File: src/rtl/upfpga_errmon.sv
`timescale 1ns/1ps
`default_nettype none
// ============================================================================
// Module   : upfpga_errmon
// Purpose  : Error monitor and CPU bus fabric for a partitioned FPGA.
//            Routes external CPU bus accesses either to one of NPART
//            partitions or to a local register bank. The local bank counts
//            rising edges on NERR error inputs, keeps per-channel stickies,
//            drives error-injection outputs and flags bus timeouts.
// Revision : 1.0 - initial release
// ----------------------------------------------------------------------------
// Ports
//   clk          in   system clock (single domain)
//   rst_         in   asynchronous active-low reset
//   eupa[23:0]   in   CPU address; [23:12] selects partition / local page
//   eupce_       in   CPU chip enable, active low (asynchronous to clk)
//   euprnw       in   1 = read, 0 = write
//   eupdi[31:0]  in   CPU write data
//   eupdo[31:0]  out  CPU read data
//   eupack       out  access acknowledge
//   eupint       out  interrupt (registered)
//   upce_part_   out  per-partition chip enable, active low, combinational
//   updo_part    in   partition read data, part i at [32i+31:32i]
//   upack_part   in   partition acknowledges
//   upint_part   in   partition interrupts
//   error        in   error channels
//   testmode     out  mode register
//   inserr       out  error injection (level OR one-shot pulse)
// ============================================================================
module upfpga_errmon #(
    parameter int          NPART = 3,
    parameter int          NERR  = 16,
    parameter int          CNTW  = 16,
    parameter int          TOUT  = 255,
    parameter logic [11:0] RBASE = 12'hf00
) (
    input  logic                 clk,
    input  logic                 rst_,
    input  logic [23:0]          eupa,
    input  logic                 eupce_,
    input  logic                 euprnw,
    input  logic [31:0]          eupdi,
    output logic [31:0]          eupdo,
    output logic                 eupack,
    output logic                 eupint,
    output logic [NPART-1:0]     upce_part_,
    input  logic [32*NPART-1:0]  updo_part,
    input  logic [NPART-1:0]     upack_part,
    input  logic [NPART-1:0]     upint_part,
    input  logic [NERR-1:0]      error,
    output logic [7:0]           testmode,
    output logic [NERR-1:0]      inserr
);

    // ------------------------------------------------------------------
    // Constants
    // ------------------------------------------------------------------
    localparam int              c_tw       = $clog2(TOUT + 1);
    localparam logic [c_tw-1:0] c_tout     = c_tw'(TOUT);
    localparam logic [c_tw-1:0] c_tone     = c_tw'(1);
    localparam logic [CNTW-1:0] c_cnt_max  = '1;
    localparam logic [CNTW-1:0] c_cnt_one  = CNTW'(1);
    localparam logic [31:0]     c_tout_dat = 32'hDEAD_BEEF;

    localparam logic [7:0] c_off_mode   = 8'h00;
    localparam logic [7:0] c_off_level  = 8'h01;
    localparam logic [7:0] c_off_oneshot = 8'h02;
    localparam logic [7:0] c_off_sticky = 8'h03;
    localparam logic [7:0] c_off_mask   = 8'h04;
    localparam logic [7:0] c_off_status = 8'h05;

    typedef enum logic [2:0] {
        S_IDLE  = 3'd0,
        S_LSTB  = 3'd1,
        S_LACK  = 3'd2,
        S_PWAIT = 3'd3,
        S_TOUT  = 3'd4
    } state_t;

    // ------------------------------------------------------------------
    // Declarations
    // ------------------------------------------------------------------
    state_t            r_state;
    state_t            w_state_nxt;
    logic [c_tw-1:0]   r_timer;
    logic [c_tw-1:0]   w_timer_nxt;

    logic              r_ce_m;
    logic              r_ce_s;
    logic              r_ce_q;
    logic              w_ce_fall;

    logic [11:0]       w_page;
    logic [7:0]        w_off;
    logic              w_local_page;
    logic [4:0]        w_cidx;
    logic              w_cnt_sel;

    logic [31:0]       w_part_do;
    logic              w_part_ack;

    logic              w_lstb;
    logic              w_wr;
    logic              w_rd;
    logic              w_wr_mode;
    logic              w_wr_level;
    logic              w_wr_oneshot;
    logic              w_wr_sticky;
    logic              w_wr_mask;
    logic              w_wr_status;

    logic [7:0]        r_mode;
    logic [NERR-1:0]   r_level;
    logic [NERR-1:0]   r_pulse;
    logic [NERR-1:0]   r_sticky;
    logic [NERR-1:0]   r_mask;
    logic              r_status;
    logic [31:0]       r_rdata;
    logic [31:0]       w_rdata;
    logic              r_int;

    logic              r_armed;
    logic [NERR-1:0]   r_err_q;
    logic [NERR-1:0]   w_edge;
    logic [NERR-1:0]   w_cnt_clr;
    logic [CNTW-1:0]   r_cnt [NERR];

    // Address bits that take no part in decoding; folded here so they are
    // visibly accounted for.
    logic              w_unused;
    assign w_unused = ^{eupa[11:8], eupdi};

    // ------------------------------------------------------------------
    // Address decode
    // ------------------------------------------------------------------
    assign w_page       = eupa[23:12];
    assign w_off        = eupa[7:0];
    assign w_local_page = (w_page == RBASE);
    // Counters live at offsets 0x40..0x5F.
    assign w_cnt_sel    = (w_off[7:5] == 3'b010);
    assign w_cidx       = w_off[4:0];

    generate
        for (genvar i = 0; i < NPART; i++) begin : g_part
            assign upce_part_[i] = ~(~eupce_ & (w_page == 12'(i)));
        end
    endgenerate

    always_comb begin
        w_part_do = '0;
        for (int i = 0; i < NPART; i++) begin
            w_part_do = w_part_do | updo_part[32*i +: 32];
        end
    end
    assign w_part_ack = |upack_part;

    // ------------------------------------------------------------------
    // Chip-enable synchronizer; idles high so reset never looks like a
    // falling edge.
    // ------------------------------------------------------------------
    always_ff @(posedge clk or negedge rst_) begin
        if (!rst_) begin
            r_ce_m <= 1'b1;
            r_ce_s <= 1'b1;
            r_ce_q <= 1'b1;
        end else begin
            r_ce_m <= eupce_;
            r_ce_s <= r_ce_m;
            r_ce_q <= r_ce_s;
        end
    end
    assign w_ce_fall = r_ce_q & ~r_ce_s;

    // ------------------------------------------------------------------
    // Access FSM
    // ------------------------------------------------------------------
    always_ff @(posedge clk or negedge rst_) begin
        if (!rst_) begin
            r_state <= S_IDLE;
            r_timer <= '0;
        end else begin
            r_state <= w_state_nxt;
            r_timer <= w_timer_nxt;
        end
    end

    always_comb begin
        w_state_nxt = r_state;
        w_timer_nxt = r_timer;
        eupack      = 1'b0;
        eupdo       = '0;
        case (r_state)
            S_IDLE: begin
                w_timer_nxt = '0;
                if (w_ce_fall) begin
                    // Anything that is not the local page (partition or
                    // unmapped) waits for a partition ack or the timeout.
                    w_state_nxt = w_local_page ? S_LSTB : S_PWAIT;
                end
            end
            S_LSTB: begin
                w_state_nxt = S_LACK;
            end
            S_LACK: begin
                eupack = 1'b1;
                eupdo  = r_rdata;
                if (r_ce_s) begin
                    w_state_nxt = S_IDLE;
                end
            end
            S_PWAIT: begin
                eupack = w_part_ack;
                eupdo  = w_part_do;
                if (r_ce_s) begin
                    w_state_nxt = S_IDLE;
                end else if (r_timer == c_tout) begin
                    w_state_nxt = S_TOUT;
                end else if (!w_part_ack) begin
                    w_timer_nxt = r_timer + c_tone;
                end
            end
            S_TOUT: begin
                eupack = 1'b1;
                eupdo  = c_tout_dat;
                if (r_ce_s) begin
                    w_state_nxt = S_IDLE;
                end
            end
            default: begin
                w_state_nxt = S_IDLE;
            end
        endcase
    end

    // ------------------------------------------------------------------
    // Local register strobes (active during the single LSTB cycle)
    // ------------------------------------------------------------------
    assign w_lstb       = (r_state == S_LSTB);
    assign w_wr         = w_lstb & ~euprnw;
    assign w_rd         = w_lstb &  euprnw;
    assign w_wr_mode    = w_wr & (w_off == c_off_mode);
    assign w_wr_level   = w_wr & (w_off == c_off_level);
    assign w_wr_oneshot = w_wr & (w_off == c_off_oneshot);
    assign w_wr_sticky  = w_wr & (w_off == c_off_sticky);
    assign w_wr_mask    = w_wr & (w_off == c_off_mask);
    assign w_wr_status  = w_wr & (w_off == c_off_status);

    always_comb begin
        w_cnt_clr = '0;
        for (int i = 0; i < NERR; i++) begin
            w_cnt_clr[i] = w_rd & w_cnt_sel & (w_cidx == 5'(i));
        end
    end

    // Read mux; unmapped offsets and counters beyond NERR return zero.
    always_comb begin
        w_rdata = '0;
        if (w_cnt_sel) begin
            for (int i = 0; i < NERR; i++) begin
                if (w_cidx == 5'(i)) begin
                    w_rdata[CNTW-1:0] = r_cnt[i];
                end
            end
        end else begin
            case (w_off)
                c_off_mode:   w_rdata[7:0]      = r_mode;
                c_off_level:  w_rdata[NERR-1:0] = r_level;
                c_off_sticky: w_rdata[NERR-1:0] = r_sticky;
                c_off_mask:   w_rdata[NERR-1:0] = r_mask;
                c_off_status: w_rdata[0]        = r_status;
                default:      w_rdata           = '0;
            endcase
        end
    end

    // ------------------------------------------------------------------
    // Error edge detection. r_armed holds off the first cycle after reset
    // so an input already high at release is not counted.
    // ------------------------------------------------------------------
    assign w_edge = error & ~r_err_q & {NERR{r_armed}};

    // ------------------------------------------------------------------
    // Registers
    // ------------------------------------------------------------------
    always_ff @(posedge clk or negedge rst_) begin
        if (!rst_) begin
            r_mode   <= '0;
            r_level  <= '0;
            r_pulse  <= '0;
            r_sticky <= '0;
            r_mask   <= '0;
            r_status <= 1'b0;
            r_rdata  <= '0;
            r_int    <= 1'b0;
            r_armed  <= 1'b0;
            r_err_q  <= '0;
        end else begin
            r_armed <= 1'b1;
            r_err_q <= error;

            if (w_wr_mode) begin
                r_mode <= eupdi[7:0];
            end
            if (w_wr_level) begin
                r_level <= eupdi[NERR-1:0];
            end
            if (w_wr_mask) begin
                r_mask <= eupdi[NERR-1:0];
            end
            // One-shot injection lasts exactly the cycle after the write.
            r_pulse <= w_wr_oneshot ? eupdi[NERR-1:0] : '0;

            // A new edge wins over a simultaneous write-one-to-clear.
            r_sticky <= (r_sticky & ~(w_wr_sticky ? eupdi[NERR-1:0] : '0))
                        | w_edge;
            r_status <= (r_status & ~(w_wr_status & eupdi[0]))
                        | (r_state == S_TOUT);

            if (w_lstb) begin
                r_rdata <= w_rd ? w_rdata : '0;
            end

            r_int <= (|upint_part) | (|(r_sticky & r_mask))
                     | (r_status & r_mode[7]);
        end
    end

    // Saturating counters; a read-clear that coincides with an edge leaves
    // the counter at one (the read itself returns the old value).
    always_ff @(posedge clk or negedge rst_) begin
        if (!rst_) begin
            for (int i = 0; i < NERR; i++) begin
                r_cnt[i] <= '0;
            end
        end else begin
            for (int i = 0; i < NERR; i++) begin
                if (w_cnt_clr[i]) begin
                    r_cnt[i] <= w_edge[i] ? c_cnt_one : '0;
                end else if (w_edge[i] && (r_cnt[i] != c_cnt_max)) begin
                    r_cnt[i] <= r_cnt[i] + c_cnt_one;
                end
            end
        end
    end

    // ------------------------------------------------------------------
    // Outputs
    // ------------------------------------------------------------------
    assign eupint   = r_int;
    assign testmode = r_mode;
    assign inserr   = r_level | r_pulse;

endmodule

`default_nettype wire
File: config.mk
export PLATFORM = ihp-sg13g2
export DESIGN_NAME = upfpga_errmon
export DESIGN_NICKNAME = d
export VERILOG_FILES = /design/src/rtl/upfpga_errmon.sv
export SDC_FILE = /design/constraint.sdc
export NUM_CORES = 1
export LEC_CHECK = 0
export BUFFER_PORTS_ARGS = -buffer_cell sg13g2_buf_2
export CELL_PAD_IN_SITES_DETAIL_PLACEMENT = 1
export CELL_PAD_IN_SITES_GLOBAL_PLACEMENT = 1
export CORE_ASPECT_RATIO = 0.7
export CORE_MARGIN = 20
export CORE_UTILIZATION = 48
export CTS_CLUSTER_DIAMETER = 80
export CTS_CLUSTER_SIZE = 8
export DETAILED_ROUTE_END_ITERATION = 8
export PLACE_DENSITY_LB_ADDON = 0.1
export SYNTH_ARGS = -nofsm -noshare
export SYNTH_HDL_FRONTEND = slang
export SYNTH_SLANG_ARGS = --single-unit
File: constraint.sdc
create_clock -name clk -period 1.8 [get_ports clk]
set_input_delay 0.18 -clock clk [delete_from_list [all_inputs] [get_ports clk]]
set_output_delay 0.18 -clock clk [all_outputs]
set_load 0.005 [all_outputs]
Word-level counts from Yosys, hierarchy flattened
Cells that the tools add are included.
Widths: inputs -> output; s select.
{"block": "op_classes", "n_addsub": 17, "eq_ne": 51, "muxes": 83, "bitwise_logic": 52, "reduce_logical": 43}
{"operator": "$mux 16", "count": 52}
{"operator": "$add 16x1->16 const B", "count": 16}
{"operator": "$ne 16x16->1 const B", "count": 16}
{"operator": "$pmux 32 s3", "count": 1}
{"operator": "$and 16x16->16", "count": 4}
{"operator": "$or 32x32->32", "count": 2}
{"operator": "$eq 5x4->1 const B", "count": 8}
{"operator": "$reduce_bool 2->1", "count": 17}
{"operator": "$and 1x1->1", "count": 32}
{"operator": "$not 16->16", "count": 2}
{"operator": "$or 16x16->16", "count": 2}
{"operator": "$pmux 7 s4", "count": 1}
{"operator": "$mux 8", "count": 3}
{"operator": "$pmux 8 s3", "count": 1}
{"operator": "$eq 5x3->1 const B", "count": 4}
{"operator": "$eq 8x2->1 const B", "count": 2}
{"operator": "$eq 8x3->1 const B", "count": 2}
{"operator": "$logic_and 1x1->1", "count": 16}
{"operator": "$mux 1", "count": 16}
{"operator": "$pmux 8 s2", "count": 1}
{"operator": "$reduce_or 16->1", "count": 1}
{"operator": "$eq 12x1->1 const B", "count": 1}
{"operator": "$eq 12x12->1 const B", "count": 1}
{"operator": "$eq 12x2->1 const B", "count": 1}
{"operator": "26 further kinds", "count": 44}
{"block": "word_totals", "reg_bits": 393}

Depth between registers and ports, before layout
Gate-level depths: netlist of the first run.
{"block": "depth", "depth_word": 19, "mapped_depth": 11}

Worst setup path after synthesis of the first run
Ideal clock, no wire load.
{"block": "synth_timing", "path_kind": "flip-flop to flip-flop", "from": "reg r_armed", "to": "reg r_cnt[173] in the netlist's numbering", "setup_ns": 0.120, "t_arrival_ns": 1.278, "setup_slack_ns": 0.402, "path_stages_with_launch": 11, "path_cell_list": "dfrbpq_1 > buf_8 > buf_16 > nand3b_1 > buf_1 > nor4_2 > and4_1 > buf_8 > nand4_1 > xor2_1 > nor2_2"}
{"block": "synth_via", "elab_chain_len": 3}
{"item": "start: declaration", "line": "122", "source": "logic r_armed;"}
{"item": "start signal: assignment", "line": "295", "source": "r_armed <= 1'b0;"}
{"item": "start signal: assignment", "line": "298", "source": "r_armed <= 1'b1;"}
{"item": "$and 16x16->16", "line": "280", "source": "assign w_edge = error & ~r_err_q & {NERR{r_armed}};"}
{"item": "$logic_and 1x1->1", "line": "339", "source": "end else if (w_edge[i] && (r_cnt[i] != c_cnt_max)) begin"}
{"item": "$reduce_bool 2->1 (no line)"}
{"item": "end signal: indexed assignment", "line": "338", "source": "r_cnt[i] <= w_edge[i] ? c_cnt_one : '0;"}
{"item": "end signal: indexed assignment", "line": "340", "source": "r_cnt[i] <= r_cnt[i] + c_cnt_one;"}
{"item": "end: declaration", "line": "126", "source": "logic [CNTW-1:0] r_cnt [NERR];"}
Every way passes these cells.
A chain may end at the register's enable or synchronous reset.

Final worst setup path of the first run
{"block": "layout_timing", "from": "reg r_state[0]", "to": "reg r_cnt[137] in the netlist's numbering"}
{"block": "layout_via", "elab_chain_len": 5}
{"item": "start: declaration", "line": "83", "source": "state_t r_state;"}
{"item": "start signal: assignment", "line": "182", "source": "r_state <= w_state_nxt;"}
{"item": "$eq 3x1->1 *", "line": "238", "source": "assign w_lstb = (r_state == S_LSTB);"}
{"item": "$and 1x1->1 *", "line": "240", "source": "assign w_rd = w_lstb & euprnw;"}
{"item": "$and 1x1->1 * (2 in a row)", "line": "251", "source": "w_cnt_clr[i] = w_rd & w_cnt_sel & (w_cidx == 5'(i));"}
{"item": "$mux 16 or $reduce_bool 2->1 (tied branches)"}
Every way passes the cells marked *; elsewhere a longest branch is shown, timed or not.

==> run summary, run 1 <==
=================================================================================
Overall routed net length                                               103000 um
Worst R2R End                                                          r_cnt[137]
Fmax achieved                                                             595 MHz
Number of cells on the worst reg-to-reg path                                    9
Starting density of the core                                                0.487
Hold Path Origin                                                           eupce_
Worst setup path category                                              reg -> reg
Mean area per synthesized cell                                         16.1 sq um
Path class of the lowest-slack min-delay path                           in -> reg
Grt ovf                                                                         0
Warning count from the yosys run                                                1
Req. time, crit path                                                      1.96 ns
Minimum clock period                                                      1.68 ns
Cell row count                                                                 62
Most used cells in the layout excluding fill and tap cells           dfrbpq_1 (377), nor2_1 (308), buf_2 (252)
Final Hold Viols                                                                0
Worst ir drop on vdd                                                      12.0 mV
Seq cells post-synth                                                          377
Post-route design area                                                42500 sq um
I/O pin count                                                                 239
Number of cells traversed by the worst hold path                                2
Net count after synthesis                                                    2584
DRC viols                                                                       0
Number of detailed-route iterations in the first pass                           5
Reported leakage power                                                    2340 nW
Die span in y                                                              278 um
Drt wl/cell                                                               39.7 um
Max-cap violations                                                              0
HPWL after detailed placement                                            84400 um
Crit end category                                                            flop
Number of nets with antenna violations after detailed routing                   0
Antenna violations before repair                                                0
Final cycle utilization of the critical path                                0.934
Post-DR vias/cell                                                            6.88
Die footprint                                                        105000 sq um
Number of setup violations in the final report                                  0
Synth-to-Final Area Change                                                  9.73%
Tap cell count                                                                  0
CTS HTree Levels                                                                3
Max Buffers Root-to-Sink                                                        3
Nets                                                                         2765
Via count of the routed design                                              17800
Total track usage                                                           0.124
Count of pins over their slew limit                                             0
Number of DRC violations after detailed-routing iteration 0                   990
TritonCTS buffer count                                                         57
Setup TNS                                                                    0 ns
Routability Congestion                                                      0.537
Pins over their fanout limit                                                    0
Inserted Diodes                                                                 0
FILL cells                                                                   5106
Fraction of final layout cells with drive strength greater than 1           0.143
Worst slew margin relative to its limit                                     0.817
RSZ-0062 raised after global routing                                           no
Number of input and output port buffers inserted                              218
Clock tree from TritonCTS                                                   built
Number of unique standard cell types used by synthesis                         37
Reg2reg setup slack                                                       0.12 ns
Source-to-sink clock delay at the later pin of the worst-skew pair        0.29 ns
Type of origin of the critical path                                          flop
Fin worst setup slack                                                    0.118 ns
Worst-margin pin slew                                                    0.460 ns
Setup skew after layout                                                0.00737 ns
Largest net degree at the start of global routing                               9
Register area share after synthesis                                         0.477
Clock tree root buffer cell                                                buf_16
Most common library cell in the layout ignoring fill and taps            dfrbpq_1
Maximum net fanout on the critical path                                         8
Flip-flop cell with the highest count after synthesis                    dfrbpq_1
Worst setup path start                                                 r_state[0]
PD cells                                                              515 nW/um^2
Mapped cell area                                                      38800 sq um
Endpoint with the worst hold slack                                         r_ce_m
Core Box Area                                                         79500 sq um
Clock transition at path regs                                             0.03 ns
Placement-stage cell area                                             39600 sq um
Sink Count                                                                    377
Chip width                                                                 380 um
Post-CTS setup buffer count                                                     0
Wire length of the first global-routing pass                            149000 um
Post-placement worst setup slack                                         0.105 ns
Arrival time of data at the critical path endpoint                        1.84 ns
Origin of the critical flop-to-flop path                               r_state[0]
Number of global-route vias before repair                                   18600
Number of cells produced by synthesis                                        2406
Outcome                                                              finished clean
=================================================================================
worst max-delay path, cell delays in order (launching register included):
cell	delay (ns)
dfrbpq_1	0.24
inv_1	0.12
nor4_1	0.17
buf_1	0.17
and2_1	0.17
buf_8	0.12
buf_2	0.13
and2_1	0.19
buf_2	0.17
nor3_1	0.07
flip-flops by register name, summed over array words and instances, names as in the netlist, 3 cells and up:
| register | count |
|---|---|
| r_level | 16 |
| r_sticky | 16 |
| r_timer | 8 |
| testmode | 8 |
| r_rdata | 16 |
| r_err_q | 16 |
| r_state | 3 |
| r_cnt | 256 |
| r_pulse | 16 |
| r_mask | 16 |
power breakdown:
group          internal, mW  total [mW]  switching [mW]
clock                  4.69        7.20            2.52
combinational         0.718        1.56           0.840
sequential             12.3        13.2           0.852
total                  17.7        21.9            4.21
layer usage:
| layer | share of wire | routed length [um] | up-vias | global-route usage |
|---|---|---|---|---|
| Metal1 | - | - | 8774 | - |
| Metal4 | 0.024 | 2510 | 42 | 0.00133 |
| Metal5 | 0.0061 | 623 | - | 0.00103 |
| Metal3 | 0.51 | 52100 | 420 | 0.231 |
| Metal2 | 0.46 | 47500 | 8557 | 0.264 |
metrics by stage:
step	std cells	hold slack, ns	util	power [mW]
2_1_floorplan	2406	0.184	-	14.1
4_1_cts	2586	0.00197	0.534	21.9
6_report	2587	0.0610	0.535	21.9
3_3_place_gp	2512	0.185	0.498	14.7
5_1_grt	2587	0.0172	0.535	22.5
3_5_place_dp	2512	0.187	0.498	14.7
final cells by class:
cell class,instances,area (sq um),area share
Clock buffer,58,2630,0.0619
Clock inverter,1,5.44,0.000128
Inverter,59,321,0.00755
Multi-Input combinational cell,1609,16700,0.394
Sequential cell,377,18500,0.434
Tie cell,1,7.26,0.000171
Timing Repair Buffer,482,4340,0.102
worst max-delay path by stage:
| stage | cells past startpoint | to |
|---|---|---|
| after floorplan | 10 | r_cnt[173] |
| after global placement | 9 | r_rdata[6] |
| after detailed placement | 7 | r_cnt[13] |
| after CTS | 5 | eupdo[25] |
| after global routing | 9 | r_cnt[137] |
| final | 9 | r_cnt[137] |
repair_timing:
item	in CTS	in global routing
hold buffers	15	1
endpoints found under the setup margin	0	32
resized for setup	0	7
hold endpoints to repair	15	1
cells in the mapped netlist, types with 2 or more instances:
master    number  area share
inv_1         59      0.0083
nand3b_1      22      0.0072
buf_2        113       0.026
nor2_2         3     0.00084
a21o_1        17      0.0056
nand3_1       83       0.019
a21oi_1       66       0.015
nand2_1      150       0.028
mux2_1        71       0.033
a221oi_1      16      0.0060
nor2b_1       36      0.0084
xor2_1       127       0.048
dfrbpq_1     377        0.48
nand2b_1      20      0.0047
buf_8         11      0.0067
nor2_1       308       0.058
buf_16         3      0.0035
a22oi_1      149       0.042
or4_1          8      0.0030
nor4_2        18       0.010
xnor2_1       60       0.022
nor4_1        13      0.0037
or3_1          8      0.0026
and4_1        18      0.0067
and3_1        18      0.0059
nor3_1        99       0.023
buf_4         14      0.0052
nor3_2        12      0.0051
nand4_1      105       0.030
nor2b_2        2     0.00066
o21ai_1       82       0.019
and2_1        54       0.013
buf_1        219       0.041
or2_1         42      0.0098
cells by family after synthesis:
kind of cell / synth area share
AND/OR/NAND/NOR: 0.239
buffers and inverters: 0.0912
flip-flops: 0.477
AO/OA/AOI/OAI: 0.0883
XOR/XNOR: 0.0701
multiplexers: 0.0342
other: 0.000187
Power figures use the tool's default switching activity.
==> run 2, diff against run 1 <==
--- a/config.mk
+++ b/config.mk
@@ -10,7 +10,7 @@
 export CELL_PAD_IN_SITES_GLOBAL_PLACEMENT = 1
 export CORE_ASPECT_RATIO = 0.7
 export CORE_MARGIN = 20
-export CORE_UTILIZATION = 48
+export CORE_UTILIZATION = 44
 export CTS_CLUSTER_DIAMETER = 80
 export CTS_CLUSTER_SIZE = 8
 export DETAILED_ROUTE_END_ITERATION = 8
==> constraint.sdc (replaced) <==
create_clock -name clk -period 1.8 [get_ports clk]
set_input_delay 0.54 -clock clk [delete_from_list [all_inputs] [get_ports clk]]
set_output_delay 0.54 -clock clk [all_outputs]
set_load 0.005 [all_outputs]
==> run summary, run 2 (synthesis gave the netlist of run 1 again) <==
=================================================================================
Outcome                                                              finished clean
Area taken by multi-input logic gates                                 16800 sq um
Detailed-routing wirelength on Metal2                                    49000 um
Fraction of final layout cells with drive strength greater than 1           0.182
Register with the most flip-flops                                           r_cnt
Worst ir drop on vdd                                                      12.6 mV
Nets                                                                         2894
DRC viols                                                                       0
Minimum clock period                                                      1.77 ns
Largest net degree at the start of global routing                               9
Die span in y                                                              288 um
Number of input and output port buffers inserted                              218
Core Box Area                                                         85700 sq um
Flip-flop and latch area                                              18500 sq um
Overall routed net length                                               107000 um
I/O pin count                                                                 239
Final Hold Viols                                                                0
Pins over their fanout limit                                                    0
FILL cells                                                                   5603
Wire length of the first global-routing pass                            154000 um
Max-cap violations                                                              0
Worst slew margin relative to its limit                                     0.812
Sink Count                                                                    377
Cell row count                                                                 64
Number of DRC violations after detailed-routing iteration 0                   929
Most common library cell in the layout ignoring fill and taps            dfrbpq_1
Number of detailed-route iterations in the first pass                           5
Number of nets with antenna violations after detailed routing                   0
Req. time, crit path                                                      1.26 ns
Type of origin of the critical path                                     input pin
Clock tree root buffer cell                                                buf_16
HPWL after detailed placement                                            88300 um
Worst setup path category                                               in -> out
TritonCTS buffer count                                                         58
Most used cells in the layout excluding fill and tap cells           dfrbpq_1 (375), nor2_1 (307), buf_2 (301)
Critical Path Max Stage Delay                                             0.15 ns
Antenna violations before repair                                                0
Crit end category                                                    primary output
Routability Congestion                                                      0.546
Reported leakage power                                                    2610 nW
Cells along the critical path                                        buf_16 > nor4_2 > and2_1 > nor2b_2 > buf_1 > nand2_1 > buf_2
Number of setup violations in the final report                                  0
Drt wl/cell                                                               39.3 um
Die footprint                                                        114000 sq um
CP max stage cell                                                          nor4_2
Synth-to-Final Area Change                                                  15.0%
Worst-margin pin slew                                                    0.471 ns
Number of global-route vias before repair                                   19000
Via count of the routed design                                              17900
Path class of the lowest-slack min-delay path                          reg -> reg
Crit path buf inv count                                                         3
Post-layout total power                                                   22.9 mW
Setup skew after layout                                                 0.0101 ns
Clock tree from TritonCTS                                                   built
Final cycle utilization of the critical path                                0.981
Maximum net fanout on the critical path                                         2
RSZ-0062 raised after global routing                                          yes
Post-DR vias/cell                                                            6.58
Metal3 wirelength from detailed routing                                  54900 um
Max FFs per register                                                          256
Arrival time of data at the critical path endpoint                        1.23 ns
Max Buffers Root-to-Sink                                                        3
Fmax achieved                                                             566 MHz
Clock transition at path regs                                             0.03 ns
Count of pins over their slew limit                                             0
CTS HTree Levels                                                                3
Delay-heaviest family, CP                                            simple AND/OR/NAND/NOR gates
Source-to-sink clock delay at the later pin of the worst-skew pair        0.29 ns
Grt ovf                                                                         0
Metal4 Wirelength                                                         2750 um
Tap cell count                                                                  0
Total track usage                                                           0.119
PD cells                                                              513 nW/um^2
Setup TNS                                                                    0 ns
Inserted Diodes                                                                 0
Starting density of the core                                                0.452
Chip width                                                                 395 um
=================================================================================
[run 2: cell types whose count changed in the layout (fill, tap and decap cells not counted), moves of 4 or more]
cell	before	now
dlygate4sd3_1	16	0
buf_2	252	301
nor2b_2	2	6
buf_4	8	41
buf_8	11	37
buf_16	58	68
buf_1	195	231
nor2b_1	36	32
[run 2: metrics by stage]
step	setup slack, ns	std cells	instance area [sq um]	hold WS (ns)	utilization
after CTS	0.00902	2714	44300	0.194	0.517
after detailed placement	-0.185	2639	41200	0.186	0.481
final	0.0347	2726	44600	0.194	0.520
after global routing	-0.0491	2726	44600	0.200	0.520
after floorplan	0.122	2406	38800	0.184	-
after global placement	-0.146	2638	41200	0.184	0.481
[run 2: layout make-up]
class,count,share of cell area
clock buffers,68,0.0682
clock inverters,2,0.000285
flip-flops and latches,377,0.414
tie cells,1,0.000163
inverters,59,0.00721
repair buffers,610,0.133
multi-input cells,1609,0.377
[run 2: metal layers]
metal | GRT usage | up-vias | share of wire
Metal1 | - | 9051 | -
Metal2 | 0.248 | 8523 | 0.46
Metal3 | 0.224 | 356 | 0.51
Metal4 | 0.00343 | 19 | 0.026
Metal5 | 0.00168 | - | 0.0047
[run 2: repair_timing]
action	CTS	global route
pin swaps	1	7
gates resized for setup	13	21
hold buffers	0	0
endpoints found under the setup margin	31	35
setup buffers	5	13
[run 2: path summary, 6_finish.rpt]
path	cells past startpoint	endpoint	startpoint	slack, ns
setup / recovery	7	upce_part_[0]	eupa[22]	0.03
min in group asynchronous	2	r_cnt[166]	rst_	0.65
hold reg to reg	0	r_ce_s	r_ce_m	0.19
max in group asynchronous	5	r_cnt[187]	rst_	0.54
setup reg to reg	9	r_cnt[40]	r_armed	0.17
hold / removal	0	r_ce_s	r_ce_m	0.19
[run 2: power by group]
group          internal [mW]  switching [mW]  total [mW]
combinational          0.763           0.847        1.61
clock                   5.41            2.68        8.09
sequential              12.3           0.862        13.2
total                   18.5            4.39        22.9
==> run 3, diff against run 2 <==
--- a/config.mk
+++ b/config.mk
@@ -9,7 +9,7 @@
 export CELL_PAD_IN_SITES_DETAIL_PLACEMENT = 1
 export CELL_PAD_IN_SITES_GLOBAL_PLACEMENT = 1
 export CORE_ASPECT_RATIO = 0.7
-export CORE_MARGIN = 20
+export CORE_MARGIN = 35
 export CORE_UTILIZATION = 44
 export CTS_CLUSTER_DIAMETER = 80
 export CTS_CLUSTER_SIZE = 8
==> run summary, run 3 (synthesis gave the netlist of run 1 again) <==
=================================================================================
Wire length of the first global-routing pass                            158000 um
Starting density of the core                                                0.452
Number of global-route vias before repair                                   19000
Largest net degree at the start of global routing                               9
Setup TNS                                                                    0 ns
Arrival time of data at the critical path endpoint                        1.93 ns
Outcome                                                              finished clean
Worst setup path category                                               in -> reg
CP max stage cell                                                         o21ai_1
Clock tree root buffer cell                                                buf_16
Fmax achieved                                                             565 MHz
Routability Congestion                                                      0.547
Total track usage                                                           0.103
Antenna violations before repair                                                0
Metal3 GRT Util                                                             0.194
Max Buffers Root-to-Sink                                                        3
Worst slew margin relative to its limit                                     0.855
Most congested layer reported by global routing                            Metal2
Die span in y                                                              318 um
Max FFs per register                                                          256
I/O pin count                                                                 239
Fraction of final layout cells with drive strength greater than 1           0.184
Drt wl/cell                                                               41.0 um
PD cells                                                              499 nW/um^2
Count of pins over their slew limit                                             0
Cell occurring most often along the worst timing path                       buf_4
GR Layer Usage Metal4                                                    0.000275
Flip-flop and latch area                                              18500 sq um
Die footprint                                                        135000 sq um
Cells along the critical path                                        buf_2 > nand2b_2 > nor3_1 > buf_4 > buf_8 > a22oi_1 > buf_4 > nand4_1 > o21ai_1 > nand3_1
Type of origin of the critical path                                     input pin
Overall routed net length                                               111000 um
Number of setup violations in the final report                                  0
Maximum net fanout on the critical path                                         8
Number of input and output port buffers inserted                              218
Tap cell count                                                                  0
Grt ovf                                                                         0
Minimum clock period                                                      1.77 ns
Post-DR vias/cell                                                            6.66
Source-to-sink clock delay at the later pin of the worst-skew pair        0.29 ns
Inserted Diodes                                                                 0
CTS HTree Levels                                                                3
Core Box Area                                                         85700 sq um
HPWL after detailed placement                                            92600 um
Hold buffer count at CTS                                                        0
Crit end category                                                            flop
FILL cells                                                                   5610
Number of DRC violations after detailed-routing iteration 0                   964
Pins over their fanout limit                                                    0
Cell row count                                                                 64
Cell count after placement                                                   2632
Chip width                                                                 425 um
DRC viols                                                                       0
Max-cap violations                                                              0
Area taken by multi-input logic gates                                 16800 sq um
Setup skew after layout                                                0.00909 ns
Reported leakage power                                                    2630 nW
Worst-margin pin slew                                                    0.363 ns
Nets                                                                         2884
Post-layout total power                                                   22.1 mW
Most common library cell in the layout ignoring fill and taps            dfrbpq_1
Via count of the routed design                                              18000
Final cycle utilization of the critical path                                0.983
Path class of the lowest-slack min-delay path                          reg -> reg
TritonCTS buffer count                                                         57
Number of cells on the worst reg-to-reg path                                    8
Number of cells in the finished layout apart from fillers                    2706
Most used cells in the layout excluding fill and tap cells           dfrbpq_1 (375), nor2_1 (307), buf_2 (301)
Synth-to-Final Area Change                                                  14.2%
Metal2 usage in global routing                                              0.221
Clock tree from TritonCTS                                                   built
Critical Path Max Stage Delay                                             0.26 ns
Final Hold Viols                                                                0
Register with the most flip-flops                                           r_cnt
Clock transition at path regs                                             0.03 ns
Number of detailed-route iterations in the first pass                           4
Req. time, crit path                                                      1.96 ns
Worst ir drop on vdd                                                      20.4 mV
Number of nets with antenna violations after detailed routing                   0
Number of cells traversed by the worst hold path                                0
Reg2reg setup slack                                                       0.19 ns
Sink Count                                                                    377
=================================================================================
[run 3: timing repair]
action                     in CTS  in global routing
gates resized for setup        12                 13
setup buffers                   8                  7
pin swaps                       1                  7
setup endpoints to repair      35                 36
[run 3: final timing paths]
| path | startpoint | to |
|---|---|---|
| setup / recovery | eupa[2] | r_rdata[2] |
| hold / removal | r_ce_m | r_ce_s |
| setup reg to reg | r_armed | r_cnt[61] |
| hold reg to reg | r_ce_m | r_ce_s |
| max in group asynchronous | rst_ | r_cnt[216] |
| min in group asynchronous | rst_ | r_pulse[8] |
[run 3: area by class of cell]
class,instances,area share
clock buffer,58,0.0590
tie,1,0.000164
multi-input combinational,1609,0.380
clock inverter,1,0.000246
sequential,377,0.418
timing repair buffer,601,0.136
inverter,59,0.00726
[run 3: power by group]
| group | internal (mW) | switching [mW] | total (mW) |
|---|---|---|---|
| Combinational | 0.777 | 0.858 | 1.63 |
| Sequential | 12.3 | 0.906 | 13.2 |
| Clock | 4.65 | 2.56 | 7.21 |
| Total | 17.7 | 4.32 | 22.1 |
[run 3: stage by stage]
stage	area (sq um)	utilization	worst slack [ns]	hold WS, ns
CTS	44100	0.515	0.00364	0.192
finish	44200	0.516	0.0300	0.191
global route	44200	0.516	-0.0406	0.193
detailed placement	41400	0.483	-0.261	0.185
floorplan	38800	-	0.122	0.184
global placement	41400	0.483	-0.232	0.185
[run 3: routing by layer]
| metal | wire length (um) | vias to the layer above | part of all wire |
|---|---|---|---|
| Metal1 | - | 9004 | - |
| Metal5 | 153 | - | 0.0014 |
| Metal2 | 52300 | 8664 | 0.47 |
| Metal4 | 2190 | 13 | 0.020 |
| Metal3 | 56200 | 341 | 0.51 |
[run 3: critical path, delay by kind of cell]
kind | cells | cell delay, ns
buf+inv | 4 | 0.46
simple gates | 4 | 0.48
compound gates | 2 | 0.45
